--- src/rtl/alu_req_arbiter.sv ---
// Round-robin front end that shares one clocked ALU between N_REQ requesters.
// Each operation is issued, waited out for ALU_LAT cycles, then returned to its requester.
module alu_req_arbiter #(
  parameter int N_REQ   = 4,
  parameter int DATA_W  = 8,
  parameter int OP_W    = 3,
  parameter int ALU_LAT = 1
) (
  input  logic                      clk,
  input  logic                      rst_n,
  input  logic [N_REQ-1:0]          req_valid_i,
  output logic [N_REQ-1:0]          req_ready_o,
  input  logic [N_REQ*DATA_W-1:0]   req_a_i,
  input  logic [N_REQ*DATA_W-1:0]   req_b_i,
  input  logic [N_REQ*OP_W-1:0]     req_op_i,
  output logic [N_REQ-1:0]          rsp_valid_o,
  input  logic [N_REQ-1:0]          rsp_ready_i,
  output logic [DATA_W-1:0]         rsp_result_o,
  output logic                      rsp_zero_o,
  output logic                      rsp_carry_o,
  output logic                      rsp_error_o,
  output logic [DATA_W-1:0]         alu_a_o,
  output logic [DATA_W-1:0]         alu_b_o,
  output logic [OP_W-1:0]           alu_op_o,
  input  logic [DATA_W-1:0]         alu_result_i,
  input  logic                      alu_zero_i,
  input  logic                      alu_carry_i,
  input  logic                      alu_error_i,
  output logic                      busy_o,
  output logic [$clog2(N_REQ)-1:0]  grant_id_o
);

  localparam int ID_W  = $clog2(N_REQ);
  localparam int CNT_W = $clog2(ALU_LAT + 1);

  typedef enum logic [1:0] {
    IDLE  = 2'd0,
    ISSUE = 2'd1,
    WAIT  = 2'd2,
    RESP  = 2'd3
  } state_e;

  state_e             state_q, state_d;
  logic [CNT_W-1:0]   cnt_q, cnt_d;
  logic [ID_W-1:0]    rr_ptr_q, rr_ptr_d;
  logic [ID_W-1:0]    grant_q;
  logic [DATA_W-1:0]  alu_a_q, alu_b_q;
  logic [OP_W-1:0]    alu_op_q;
  logic [DATA_W-1:0]  rsp_result_q;
  logic               rsp_zero_q, rsp_carry_q, rsp_error_q;

  logic               found;
  logic [ID_W-1:0]    winner;
  logic [DATA_W-1:0]  sel_a, sel_b;
  logic [OP_W-1:0]    sel_op;
  logic               handshake;
  logic               capture;

  // Rotating priority search: first valid request at or after rr_ptr, wrapping.
  always_comb begin
    int idx;
    found  = 1'b0;
    winner = '0;
    idx    = 0;
    for (int i = 0; i < N_REQ; i++) begin
      idx = int'(rr_ptr_q) + i;
      if (idx >= N_REQ) idx = idx - N_REQ;
      if (!found && req_valid_i[ID_W'(idx)]) begin
        found  = 1'b1;
        winner = ID_W'(idx);
      end
    end
  end

  always_comb begin
    sel_a  = '0;
    sel_b  = '0;
    sel_op = '0;
    for (int k = 0; k < N_REQ; k++) begin
      if (winner == ID_W'(k)) begin
        sel_a  = req_a_i[k*DATA_W +: DATA_W];
        sel_b  = req_b_i[k*DATA_W +: DATA_W];
        sel_op = req_op_i[k*OP_W +: OP_W];
      end
    end
  end

  always_comb begin
    int nxt;
    nxt = int'(winner) + 1;
    if (nxt >= N_REQ) nxt = 0;
    rr_ptr_d = ID_W'(nxt);
  end

  assign handshake = (state_q == IDLE) && found;
  assign capture   = (state_q == WAIT) && (cnt_q == CNT_W'(1));

  always_comb begin
    state_d = state_q;
    cnt_d   = cnt_q;
    case (state_q)
      IDLE: begin
        if (found) state_d = ISSUE;
      end
      ISSUE: begin
        cnt_d   = CNT_W'(ALU_LAT);
        state_d = WAIT;
      end
      WAIT: begin
        cnt_d = cnt_q - CNT_W'(1);
        if (cnt_q == CNT_W'(1)) state_d = RESP;
      end
      RESP: begin
        if (rsp_ready_i[grant_q]) state_d = IDLE;
      end
      default: state_d = IDLE;
    endcase
  end

  always_ff @(posedge clk or negedge rst_n) begin
    if (!rst_n) begin
      state_q <= IDLE;
      cnt_q   <= '0;
    end else begin
      state_q <= state_d;
      cnt_q   <= cnt_d;
    end
  end

  // Operands are taken only on the grant edge, so later input changes cannot leak in.
  always_ff @(posedge clk or negedge rst_n) begin
    if (!rst_n) begin
      rr_ptr_q <= '0;
      grant_q  <= '0;
      alu_a_q  <= '0;
      alu_b_q  <= '0;
      alu_op_q <= '0;
    end else if (handshake) begin
      rr_ptr_q <= rr_ptr_d;
      grant_q  <= winner;
      alu_a_q  <= sel_a;
      alu_b_q  <= sel_b;
      alu_op_q <= sel_op;
    end
  end

  always_ff @(posedge clk or negedge rst_n) begin
    if (!rst_n) begin
      rsp_result_q <= '0;
      rsp_zero_q   <= 1'b0;
      rsp_carry_q  <= 1'b0;
      rsp_error_q  <= 1'b0;
    end else if (capture) begin
      rsp_result_q <= alu_result_i;
      rsp_zero_q   <= alu_zero_i;
      rsp_carry_q  <= alu_carry_i;
      rsp_error_q  <= alu_error_i;
    end
  end

  // Ready is gated by reset too, so nothing is offered while rst_n is held low.
  assign req_ready_o  = (handshake && rst_n) ? (N_REQ'(1) << winner) : '0;
  assign rsp_valid_o  = (state_q == RESP) ? (N_REQ'(1) << grant_q) : '0;
  assign rsp_result_o = rsp_result_q;
  assign rsp_zero_o   = rsp_zero_q;
  assign rsp_carry_o  = rsp_carry_q;
  assign rsp_error_o  = rsp_error_q;
  assign alu_a_o      = alu_a_q;
  assign alu_b_o      = alu_b_q;
  assign alu_op_o     = alu_op_q;
  assign busy_o       = (state_q != IDLE);
  assign grant_id_o   = grant_q;

endmodule

--- config.mk ---
export PLATFORM = asap7
export DESIGN_NAME = alu_req_arbiter
export DESIGN_NICKNAME = d
export VERILOG_FILES = /design/src/rtl/alu_req_arbiter.sv
export SDC_FILE = /design/constraint.sdc
export NUM_CORES = 1
export LEC_CHECK = 0
export ABC_AREA = 1
export ABC_CLOCK_PERIOD_IN_PS = 320
export BUFFER_PORTS_ARGS = -buffer_cell BUFx2_ASAP7_75t_R
export CAP_MARGIN = 10
export CORE_ASPECT_RATIO = 1.4
export CORE_MARGIN = 1.2
export CORE_UTILIZATION = 47
export CORNER = TC
export DETAILED_ROUTE_END_ITERATION = 12
export GPL_TIMING_DRIVEN = 0
export PLACE_DENSITY = 0.89
export SLEW_MARGIN = 25
export SYNTH_ARGS = -nofsm -noshare
export SYNTH_HDL_FRONTEND = slang
export SYNTH_SLANG_ARGS = --single-unit
--- constraint.sdc ---
# times in ps, capacitances in fF
create_clock -name clk -period 320 [get_ports clk]
set_input_delay 32 -clock clk [delete_from_list [all_inputs] [get_ports clk]]
set_output_delay 32 -clock clk [all_outputs]
set_load 5 [all_outputs]
# --- After elaboration in Yosys (flattened, before gate mapping) ---
# Cells that the tools add are included.
word_totals:
  reg_bits: 37
  wordCells: 101
  input_bits: 97
  output_inout_bits: 41
classes:
  add_sub_neg: 9
  n_lt_le_gt_ge: 10
  eq_ne: 9
  shift: 2
  muxes: 46
  n_reduce_logical: 14
ops:
  columns: ["operator", "n"]
  rows:
  - ["$mux 8", 8]
  - ["$mux 2", 12]
  - ["$lt 2x4->1 const B", 4]
  - ["$mux 1", 13]
  - ["$ge 3x3->1 const B", 4]
  - ["$mux 3", 4]
  - ["$bmux 1 s2", 5]
  - ["$eq 2x2->1 const B", 4]
  - ["$mux 4", 2]
  - ["$pmux 2 s4", 1]
  - ["$shl 1x2->4 const A", 2]
  - ["$sub 2x1->2 const B", 4]
  - ["$add 2x1->3 const B", 2]
  - ["$add 2x2->3 const B", 2]
  - ["$logic_and 1x1->1", 6]
  - ["$ne 2x2->1 const B", 3]
  - ["$eq 2x1->1 const B", 2]
  - ["$logic_not 2->1", 2]
  - ["$reduce_bool 2->1", 2]
  - ["$ge 2x3->1 const B", 1]
  - ["$logic_not 1->1", 3]
  - ["$lt 2x3->1 const B", 1]
  - ["$reduce_and 3->1", 1]
  - ["$pmux 1 s2", 1]
  - ["$sub 1x1->1 const B", 1]

# --- Depth between registers and ports, before layout ---
# Gate-level depths: netlist of run 1.
logic_depth:
  depth_word: 20
  mapped_depth: 16
  mapped_depth_nobuf: 13

# --- Least setup slack after synthesis of run 1 ---
# OpenSTA, ideal clock, no wires.
synth_path:
  path_type: "register to output"
  from: "register rr_ptr_q[0]"
  to: "output port req_ready_o[3]"
  path_buffers: 2
  arrival_time_ps: 325.9
  slack_ps: -37.9
  stages_incl_launch_ff: 14
  t_required_ps: 288.0
  path_cell_list: "DFFASRHQNx1 > BUFx12f > INVx4 > NAND2x2 > NAND2x1 > NAND2x2 > INVx3 > NOR2x2 > NOR2x2 > AOI21x1 > BUFx4f > NAND2x1 > INVx2 > AND3x1"
synth_via:
  elab_chain_cells: 18
  word_cells_on_any_way: 45
  classes_between: "7 x add/sub; 4 x order compare; 1 x shift; 25 x mux; 8 x reduce/logical"
synth_rtl:
  columns: ["element", "line", "text"]
  rows:
  - ["start, declared", "45", "logic [ID_W-1:0] rr_ptr_q, rr_ptr_d;"]
  - ["start signal, assigned", "139", "rr_ptr_q <= rr_ptr_d;"]
  - ["branches (longest 17 deep; another with $add 2x1->3)", null, null]
  - ["$mux 4 *", "162", "assign req_ready_o = (handshake && rst_n) ? (N_REQ'(1) << winner) : '0;"]
  - ["end, declared", "12", "output logic [N_REQ-1:0] req_ready_o,"]
# Every way passes the cells marked *. The select of a mux whose other input is x is not followed.

# --- Final worst setup path of run 1 ---
layout_path:
  from: "register rr_ptr_q[0]"
  to: "output port req_ready_o[0]"
# The elaborated chain is that of the path after synthesis.

==> results.cfg, run 1 <==
[run_status]
status = finished, violations left
violations = negative setup slack

[route]
wl_m4_um = 122
wl_per_cell_um = 1.94
wl_m2_um = 397
wl_m3_um = 729
drtIter0Drc = 48
wl_mm = 1.37
ant_nets = 0
viasPerCell = 5.94
vias = 4212
firstDrtPassIters = 4
drc = 0

[die]
core_area_um2 = 103
chipWidth_um = 11.1
num_rows = 44
io_pins = 138
initial_core_util_pct = 48.8
die-area_um2 = 163
die_h_um = 14.6

[timing]
worst_pin_slew_ps = 186
relSlewSlack_pct = 41.9
tns_ps = -2242
setup_viol = 27
maxSlewViolCount = 0
fin_skew_ps = 3.55
period_needed_ps = 429
hold_violations = 0
fmax_mhz = 2330
final.setup.worst_slack_ps = -109
grt_setup_unrepaired = yes
fin_crit_sh_pct = 134

[synth]
ys_seq_area_share_pct = 28.0
synth_seq_cells = 37
synthArstFlopShare_pct = 100
netlist_area_um2 = 50.1
synthCells = 403
synth_ff_type = DFFASRHQNx1
avgSynthCellArea_um2 = 0.124
synth.distinct_cells = 31
yosys_warnings = 1

[global_routing]
grt_max_degree = 42
grt_util_all_layers_pct = 10.1
grt_pass1_vias = 4245
grt_pass1_wl_mm = 2.07
gr-total-overflow = 0

[final_layout]
final_common_cell = BUFx2
layout.nets = 717
final_cell_mix = BUFx2 (146), INVx1 (96), NOR3x1 (40), DFFASRHQNx1 (37), TIEHIx1 (37)
area_growth_pct = 44.8
diodes = 0
layoutNonFillerInstCount = 709
layout-drive-gt1-share_pct = 42.8
fin_util_pct = 70.7

[critical_path]
crit_end = req_ready_o[0]
slowest_stage = DFFASRHQNx1
critPathLaunchType = register
cp-end-kind = output pin
crit_fanout = 5
cp_cell_sequence = BUFx12, XOR2x1, OAI21x1, NAND2x2, NOR2x2, NOR2x2, INVx2, OAI21x1, BUFx6f, NAND2x2, INVx2, AND3x4, BUFx6f
ff2ff_path_depth = 17
reg2reg_slack_ps = -96
critPathMaxStageDelay_ps = 73
rr_startpoint = rr_ptr_q[0]$_DFFE_PN0P_
crit_arrival_ps = 397
r2r-end = alu_a_o[2]$_DFFE_PN0P_
critPathKind = reg2out
cp-startpoint = rr_ptr_q[0]$_DFFE_PN0P_
worstPathRequired_ps = 288

[clock_tree]
clk_latency_ps = 56
tritoncts = done
clock_sink_count = 37
path_clk_slew_ps = 23
cts_buffer_depth = 2
cts_root_buf = BUFx4
cts-buffers-inserted = 5
h-tree-depth = 2

[placed_design]
port_buffers = 137
hpwl_mm = 1.06
place_congestion = 0.584
dp_cells = 664

[hold_path]
hold_class = in2async

[run]
maxCapViolations = 0
## layout make-up
type / count / area [um^2]
Tie cell: 37 / 1.62
Timing Repair Buffer: 175 / 14.6
Sequential cell: 37 / 14.0
Fill cell: 476 / 30.1
Multi-Input combinational cell: 239 / 30.6
Tap cell: 88 / 2.57
Inverter: 102 / 4.67
Clock inverter: 1 / 0.0729
Buffer: 23 / 3.73
Clock buffer: 7 / 0.758
## per-stage QoR
stage | setup WS (ps) | instance area [um^2] | hold WS, ps
after detailed placement | -62.2 | 65.9 | 59.3
final | -109 | 72.6 | 1.10
after floorplan | -22.0 | 53.3 | 10.8
after global placement | -59.9 | 65.9 | 58.6
after global routing | -123 | 72.6 | 3.68
after CTS | -101 | 71.3 | 6.44
## critical path, delay by kind of cell, from the launching register on
kind / cells / cell delay [ps]
and+or+nand+nor: 5 / 102
buffers and inverters: 5 / 101
DFF: 1 / 73
AOI/OAI and AO/OA: 2 / 29
xor gates and xnor gates: 1 / 28
## flip-flops by register name (all words and copies together) (netlist names)
signal / cells
alu_a_o: 8
alu_b_o: 8
rsp_result_o: 8
alu_op_o: 3
grant_id_o: 2
rr_ptr_q: 2
state_q: 2
cnt_q: 1
rsp_carry_o: 1
rsp_error_o: 1
rsp_zero_o: 1
## logic make-up after synthesis
logic type / Yosys count / share of synthesized area [%]
compound gates: 68 / 14.5
flops: 37 / 28.0
simple gates: 168 / 40.4
other cells: 1 / 0.0873
xor+xnor: 3 / 1.02
buf+inv: 126 / 15.9
## layer usage
| layer | vias to the layer above | share of wire (%) | global-route usage [%] |
|---|---|---|---|
| M1 | 1640 | - | - |
| M2 | 2197 | 29 | 18.2 |
| M3 | 291 | 53 | 22.5 |
| M4 | 84 | 8.9 | 2.52 |
| M5 | 0 | 9.0 | 5.66 |
| M6 | 0 | 0 | 0 |
| M7 | - | 0 | 0 |
## how the worst min path moves through the flow
stage,from,to
floorplan,rst_n,alu_a_o[0]$_DFFE_PN0P_
global route,rst_n,rsp_result_o[5]$_DFFE_PN0P_
detailed placement,req_a_i[28],alu_a_o[4]$_DFFE_PN0P_
CTS,rst_n,rsp_result_o[7]$_DFFE_PN0P_
finish,rst_n,rsp_result_o[5]$_DFFE_PN0P_
global placement,req_b_i[29],alu_b_o[5]$_DFFE_PN0P_
## timing repair
item / in CTS / in global routing
hold endpoints to repair: 8 / 0
gates cloned: 3 / 0
hold buffers: 8 / 0
setup endpoints to repair: 27 / 27
setup buffers: 21 / 7
pin swaps: 19 / 28
gates resized for setup: 52 / 11
## synth_stat cells (4+ instances only)
cell type | count | share of area [%]
AND2x2 | 4 | 0.70
INVx1 | 97 | 8.5
DFFASRHQNx1 | 37 | 28
BUFx12f | 7 | 3.7
AOI21x1 | 33 | 7.7
AND3x1 | 30 | 5.2
AO21x1 | 14 | 2.4
NAND2x2 | 4 | 1.2
NOR2x1 | 34 | 5.9
OA21x2 | 15 | 3.1
NAND3x1 | 19 | 6.1
NAND2x1 | 18 | 3.1
OAI21x1 | 5 | 1.2
NOR3x1 | 50 | 16
BUFx3 | 5 | 0.87
BUFx2 | 8 | 1.2
Power of run 1 is left out: the tool's default activity adds up to more than one toggle a clock period on the data nets, which glitch-free logic cannot reach.
==> inputs of run 2 (changes only) <==
- CORE_UTILIZATION: 47 -> 48
- CTS_BUF_LIST: not set -> BUFx8_ASAP7_75t_R
- PLACE_DENSITY: 0.89 -> 0.9
- SLEW_MARGIN: 25 -> not set
==> results.cfg, run 2 (synthesized netlist as in run 1, its figures left out) <==
[critical_path]
critPathMaxStageDelay_ps = 70
cp-end-kind = output pin
cp_common_cell = BUFx6f
crit_end = req_ready_o[1]
rr_startpoint = rr_ptr_q[0]$_DFFE_PN0P_
ff2ff_path_depth = 16
crit_fanout = 5
reg2reg_slack_ps = -85
slowest_stage = DFFASRHQNx1
cp_cell_sequence = BUFx12, AND2x4, OAI21x1, NAND2x2, NOR2x2, NOR2x2, AOI21x1, BUFx6f, BUFx6f, AND4x2, BUFx6f
cp-startpoint = rr_ptr_q[0]$_DFFE_PN0P_
critPathLaunchType = register
crit_arrival_ps = 386
critPathKind = reg2out
crit_cells = 11
crit_buf_inv = 4
r2r-end = alu_a_o[1]$_DFFE_PN0P_
worstPathRequired_ps = 288
cpLargestDelayFamily = simple AND/OR/NAND/NOR gates

[timing]
grt_setup_unrepaired = yes
worst_pin_slew_ps = 193
fmax_mhz = 2390
hold_violations = 0
hold_slack_ps = 6.58
fin_crit_sh_pct = 131
maxSlewViolCount = 0
period_needed_ps = 418
fin_skew_ps = 2.39
setup_viol = 29
relSlewSlack_pct = 39.8
final.setup.worst_slack_ps = -98.4

[final_layout]
final_common_cell = BUFx2
fin_util_pct = 74.2
final_cell_mix = BUFx2 (136), INVx1 (97), DFFASRHQNx1 (37), TIEHIx1 (37), AOI21x1 (33)
final_cell_area_um2 = 75.7
layoutNonFillerInstCount = 708
diodes = 0
layout.nets = 716
layout-drive-gt1-share_pct = 44.0
area_growth_pct = 50.9

[placed_design]
dp_cells = 664
hpwl_mm = 1.04
place_congestion = 0.577
dpl_cell_area_um2 = 65.9
port_buffers = 137

[hold_path]
hold_class = in2reg

[global_routing]
grt_max_degree = 42
grt_util_all_layers_pct = 11.3
grt_pass1_vias = 4437
gr-total-overflow = 0
grt_pass1_wl_mm = 2.27

[route]
vias = 4433
drc = 0
firstDrtPassIters = 4
drtIter0Drc = 71
ant_nets = 0
wl_mm = 1.54
wl_per_cell_um = 2.18
viasPerCell = 6.26

[clock_tree]
cts-buffers-inserted = 5
path_clk_slew_ps = 16
clk_latency_ps = 48
clock_sink_count = 37
cts_root_buf = BUFx8
cts_buffer_depth = 2
postCtsHoldBufs = 0
tritoncts = done
h-tree-depth = 2

[die]
num_rows = 44
die-area_um2 = 160
core_area_um2 = 102
io_pins = 138
initial_core_util_pct = 49.1
chipWidth_um = 11.0
die_h_um = 14.5

[run_status]
status = finished, violations left
violations = negative setup slack

[run]
maxCapViolations = 0
run 2: through the flow:
step,worst slack (ps),TNS (ps)
after floorplan,-22.0,-378
after global placement,-60.1,-917
after detailed placement,-64.7,-1056
after CTS,-97.3,-1629
after global routing,-110,-2239
final,-98.4,-1898
run 2: worst min-delay path: cells and delay by family:
family	cells	cell delay [ps]
buffers and inverters	1	16
AOI/OAI and AO/OA	2	21
run 2: layout make-up:
| cell class | count | area [um^2] |
|---|---|---|
| repair buffers | 174 | 15.9 |
| multi-input cells | 239 | 31.7 |
| tie cells | 37 | 1.62 |
| clock inverters | 3 | 0.160 |
| well taps | 88 | 2.57 |
| fillers | 425 | 26.3 |
| inverters | 102 | 4.67 |
| flip-flops and latches | 37 | 14.0 |
| clock buffers | 5 | 0.875 |
| plain buffers | 23 | 4.13 |
run 2: repair_timing:
| action | in CTS | in global routing |
|---|---|---|
| cloned | 6 | 0 |
| resized for setup | 83 | 14 |
| endpoints found under the setup margin | 27 | 29 |
| setup buffers | 26 | 5 |
| pin swaps | 23 | 16 |
run 2: worst min-delay path by stage:
stage	startpoint	to	slack, ps	depth (start not counted)
floorplan	rst_n	alu_a_o[0]$_DFFE_PN0P_	11	0
global route	req_a_i[28]	alu_a_o[4]$_DFFE_PN0P_	8	3
finish	req_a_i[28]	alu_a_o[4]$_DFFE_PN0P_	7	3
CTS	req_a_i[28]	alu_a_o[4]$_DFFE_PN0P_	6	3
detailed placement	req_a_i[28]	alu_a_o[4]$_DFFE_PN0P_	59	3
global placement	req_a_i[28]	alu_a_o[4]$_DFFE_PN0P_	59	3
run 2: per-layer routing:
metal  GRT usage, %  wire (um)  up-vias  part of all wire [%]
M5             5.75        129        2                   8.4
M7                0          0        -                     0
M3             25.5        814      428                    53
M1                -          -     1630                     -
M2             19.9        417     2272                    27
M4             3.05        179      101                    12
M6                0          0        0                     0
Power of run 2 is left out for the same reason.
==> inputs of run 3 (changes only) <==
--- a/config.mk
+++ b/config.mk
@@ -10,7 +10,9 @@
 export BUFFER_PORTS_ARGS = -buffer_cell BUFx2_ASAP7_75t_R
 export CAP_MARGIN = 10
+export CELL_PAD_IN_SITES_DETAIL_PLACEMENT = 0
+export CELL_PAD_IN_SITES_GLOBAL_PLACEMENT = 2
 export CORE_ASPECT_RATIO = 1.4
 export CORE_MARGIN = 1.2
-export CORE_UTILIZATION = 48
+export CORE_UTILIZATION = 29
 export CORNER = TC
 export CTS_BUF_LIST = BUFx8_ASAP7_75t_R
==> constraint.sdc (replaced) <==
# times in ps, capacitances in fF
create_clock -name clk -period 320 [get_ports clk]
set_input_delay 16 -clock clk [delete_from_list [all_inputs] [get_ports clk]]
set_output_delay 16 -clock clk [all_outputs]
set_load 5 [all_outputs]
==> results.cfg, run 3 (synthesized netlist as in run 1, its figures left out) <==
[clock_tree]
tritoncts = done
path_clk_slew_ps = 16
cts_buffer_depth = 2
cts-buffers-inserted = 5
clock_sink_count = 37
clk_latency_ps = 49
cts_root_buf = BUFx8
h-tree-depth = 2

[timing]
hold_violations = 5
maxSlewViolCount = 0
worst_pin_slew_ps = 189
fin_crit_sh_pct = 126
hold_slack_ps = -2.06
period_needed_ps = 405
relSlewSlack_pct = 41.0
grt_setup_unrepaired = yes
fin_skew_ps = 2.64
setup_viol = 26
final.setup.worst_slack_ps = -84.5
fmax_mhz = 2470

[critical_path]
rr_startpoint = rr_ptr_q[0]$_DFFE_PN0P_
cp_common_cell = BUFx6f
cp-end-kind = output pin
crit_fanout = 5
crit_arrival_ps = 389
crit_buf_inv = 5
cp_cell_sequence = BUFx12, XOR2x1, OAI21x1, BUFx6f, AOI21x1, INVx1, OAI21x1, AOI21x1, BUFx6f, AND4x2, BUFx6f
r2r-end = alu_a_o[0]$_DFFE_PN0P_
cp-startpoint = rr_ptr_q[0]$_DFFE_PN0P_
critPathMaxStageDelay_ps = 71
slowest_stage = DFFASRHQNx1
reg2reg_slack_ps = -72
worstPathRequired_ps = 304
crit_cells = 11
ff2ff_path_depth = 16
critPathLaunchType = register
critPathKind = reg2out
crit_end = req_ready_o[1]
cpLargestDelayFamily = buffers and inverters

[run_status]
status = finished, violations left
violations = negative hold slack, negative setup slack

[route]
ant_nets = 0
firstDrtPassIters = 2
vias = 4091
wl_per_cell_um = 1.95
wl_mm = 1.43
viasPerCell = 5.57
drtIter0Drc = 40
drc = 0

[global_routing]
grt_pass1_vias = 4293
grt_util_all_layers_pct = 7.06
grt_max_degree = 42
busiest_layer = M3
use_m3_pct = 15.4
m4_usage_pct = 1.81
use_m2_pct = 13.1
grt_pass1_wl_mm = 2.15
gr-total-overflow = 0

[die]
initial_core_util_pct = 29.6
die_h_um = 18.0
core_area_um2 = 170
num_rows = 57
chipWidth_um = 13.5
io_pins = 138
die-area_um2 = 243

[final_layout]
final_cell_area_um2 = 75.0
fillers = 919
layout.nets = 717
fin_util_pct = 44.3
final_cell_mix = BUFx2 (146), INVx1 (96), DFFASRHQNx1 (37), TIEHIx1 (37)
area_growth_pct = 49.7
layout-drive-gt1-share_pct = 44.1
final_common_cell = BUFx2
diodes = 0

[placed_design]
hpwl_mm = 1.14
place_congestion = 0.532
dpl_cell_area_um2 = 66.0
port_buffers = 137
pre_cts_ws_ps = -54.1

[hold_path]
hold_class = in2async

[run]
maxCapViolations = 0
run 3: cell count changes in the layout (fill, tap and decap cells not counted), sizes merged:
cell,before,now
BUF,202,203
run 3: layout make-up:
class                      instances  area [um^2]  area share (%)
multi-input combinational        239         31.4            41.9
tie                               37         1.62            2.16
sequential                        37         14.0            18.7
buffer                            23         3.94            5.25
clock inverter                     3        0.204           0.272
timing repair buffer             175         15.0            19.9
clock buffer                       5        0.875            1.17
tap                              114         3.32            4.43
inverter                         102         4.65            6.20
run 3: repair_timing:
action | in CTS | in global routing
setup endpoints to repair | 27 | 27
hold buffers | 9 | 0
gates cloned | 4 | 1
pin swaps | 22 | 40
hold endpoints to repair | 9 | 0
setup buffers | 18 | 9
resized for setup | 58 | 33
run 3: metal layers:
| metal | part of all wire [%] | vias up | wire length (um) |
|---|---|---|---|
| M6 | 0 | 0 | 0 |
| M4 | 6.2 | 103 | 88 |
| M1 | - | 1632 | - |
| M7 | 0 | - | 0 |
| M3 | 52 | 201 | 740 |
| M5 | 8.8 | 0 | 126 |
| M2 | 33 | 2155 | 475 |
run 3: how the worst min path moves through the flow:
stage	startpoint	to	slack, ps	depth (start not counted)
6_report	rst_n	alu_op_o[1]$_DFFE_PN0P_	-2	1
3_5_place_dp	req_b_i[27]	alu_b_o[3]$_DFFE_PN0P_	44	3
5_1_grt	alu_result_i[7]	rsp_result_o[7]$_DFFE_PN0P_	0.06	3
2_1_floorplan	rst_n	alu_a_o[0]$_DFFE_PN0P_	-5	0
4_1_cts	alu_result_i[2]	rsp_result_o[2]$_DFFE_PN0P_	0.01	3
3_3_place_gp	req_b_i[27]	alu_b_o[3]$_DFFE_PN0P_	43	3
run 3: stage by stage:
step	setup TNS, ps	cells
global placement	-995	690
finish	-1648	735
floorplan	-285	439
global route	-1965	735
CTS	-1632	729
detailed placement	-1078	690
Power of run 3 is left out for the same reason.
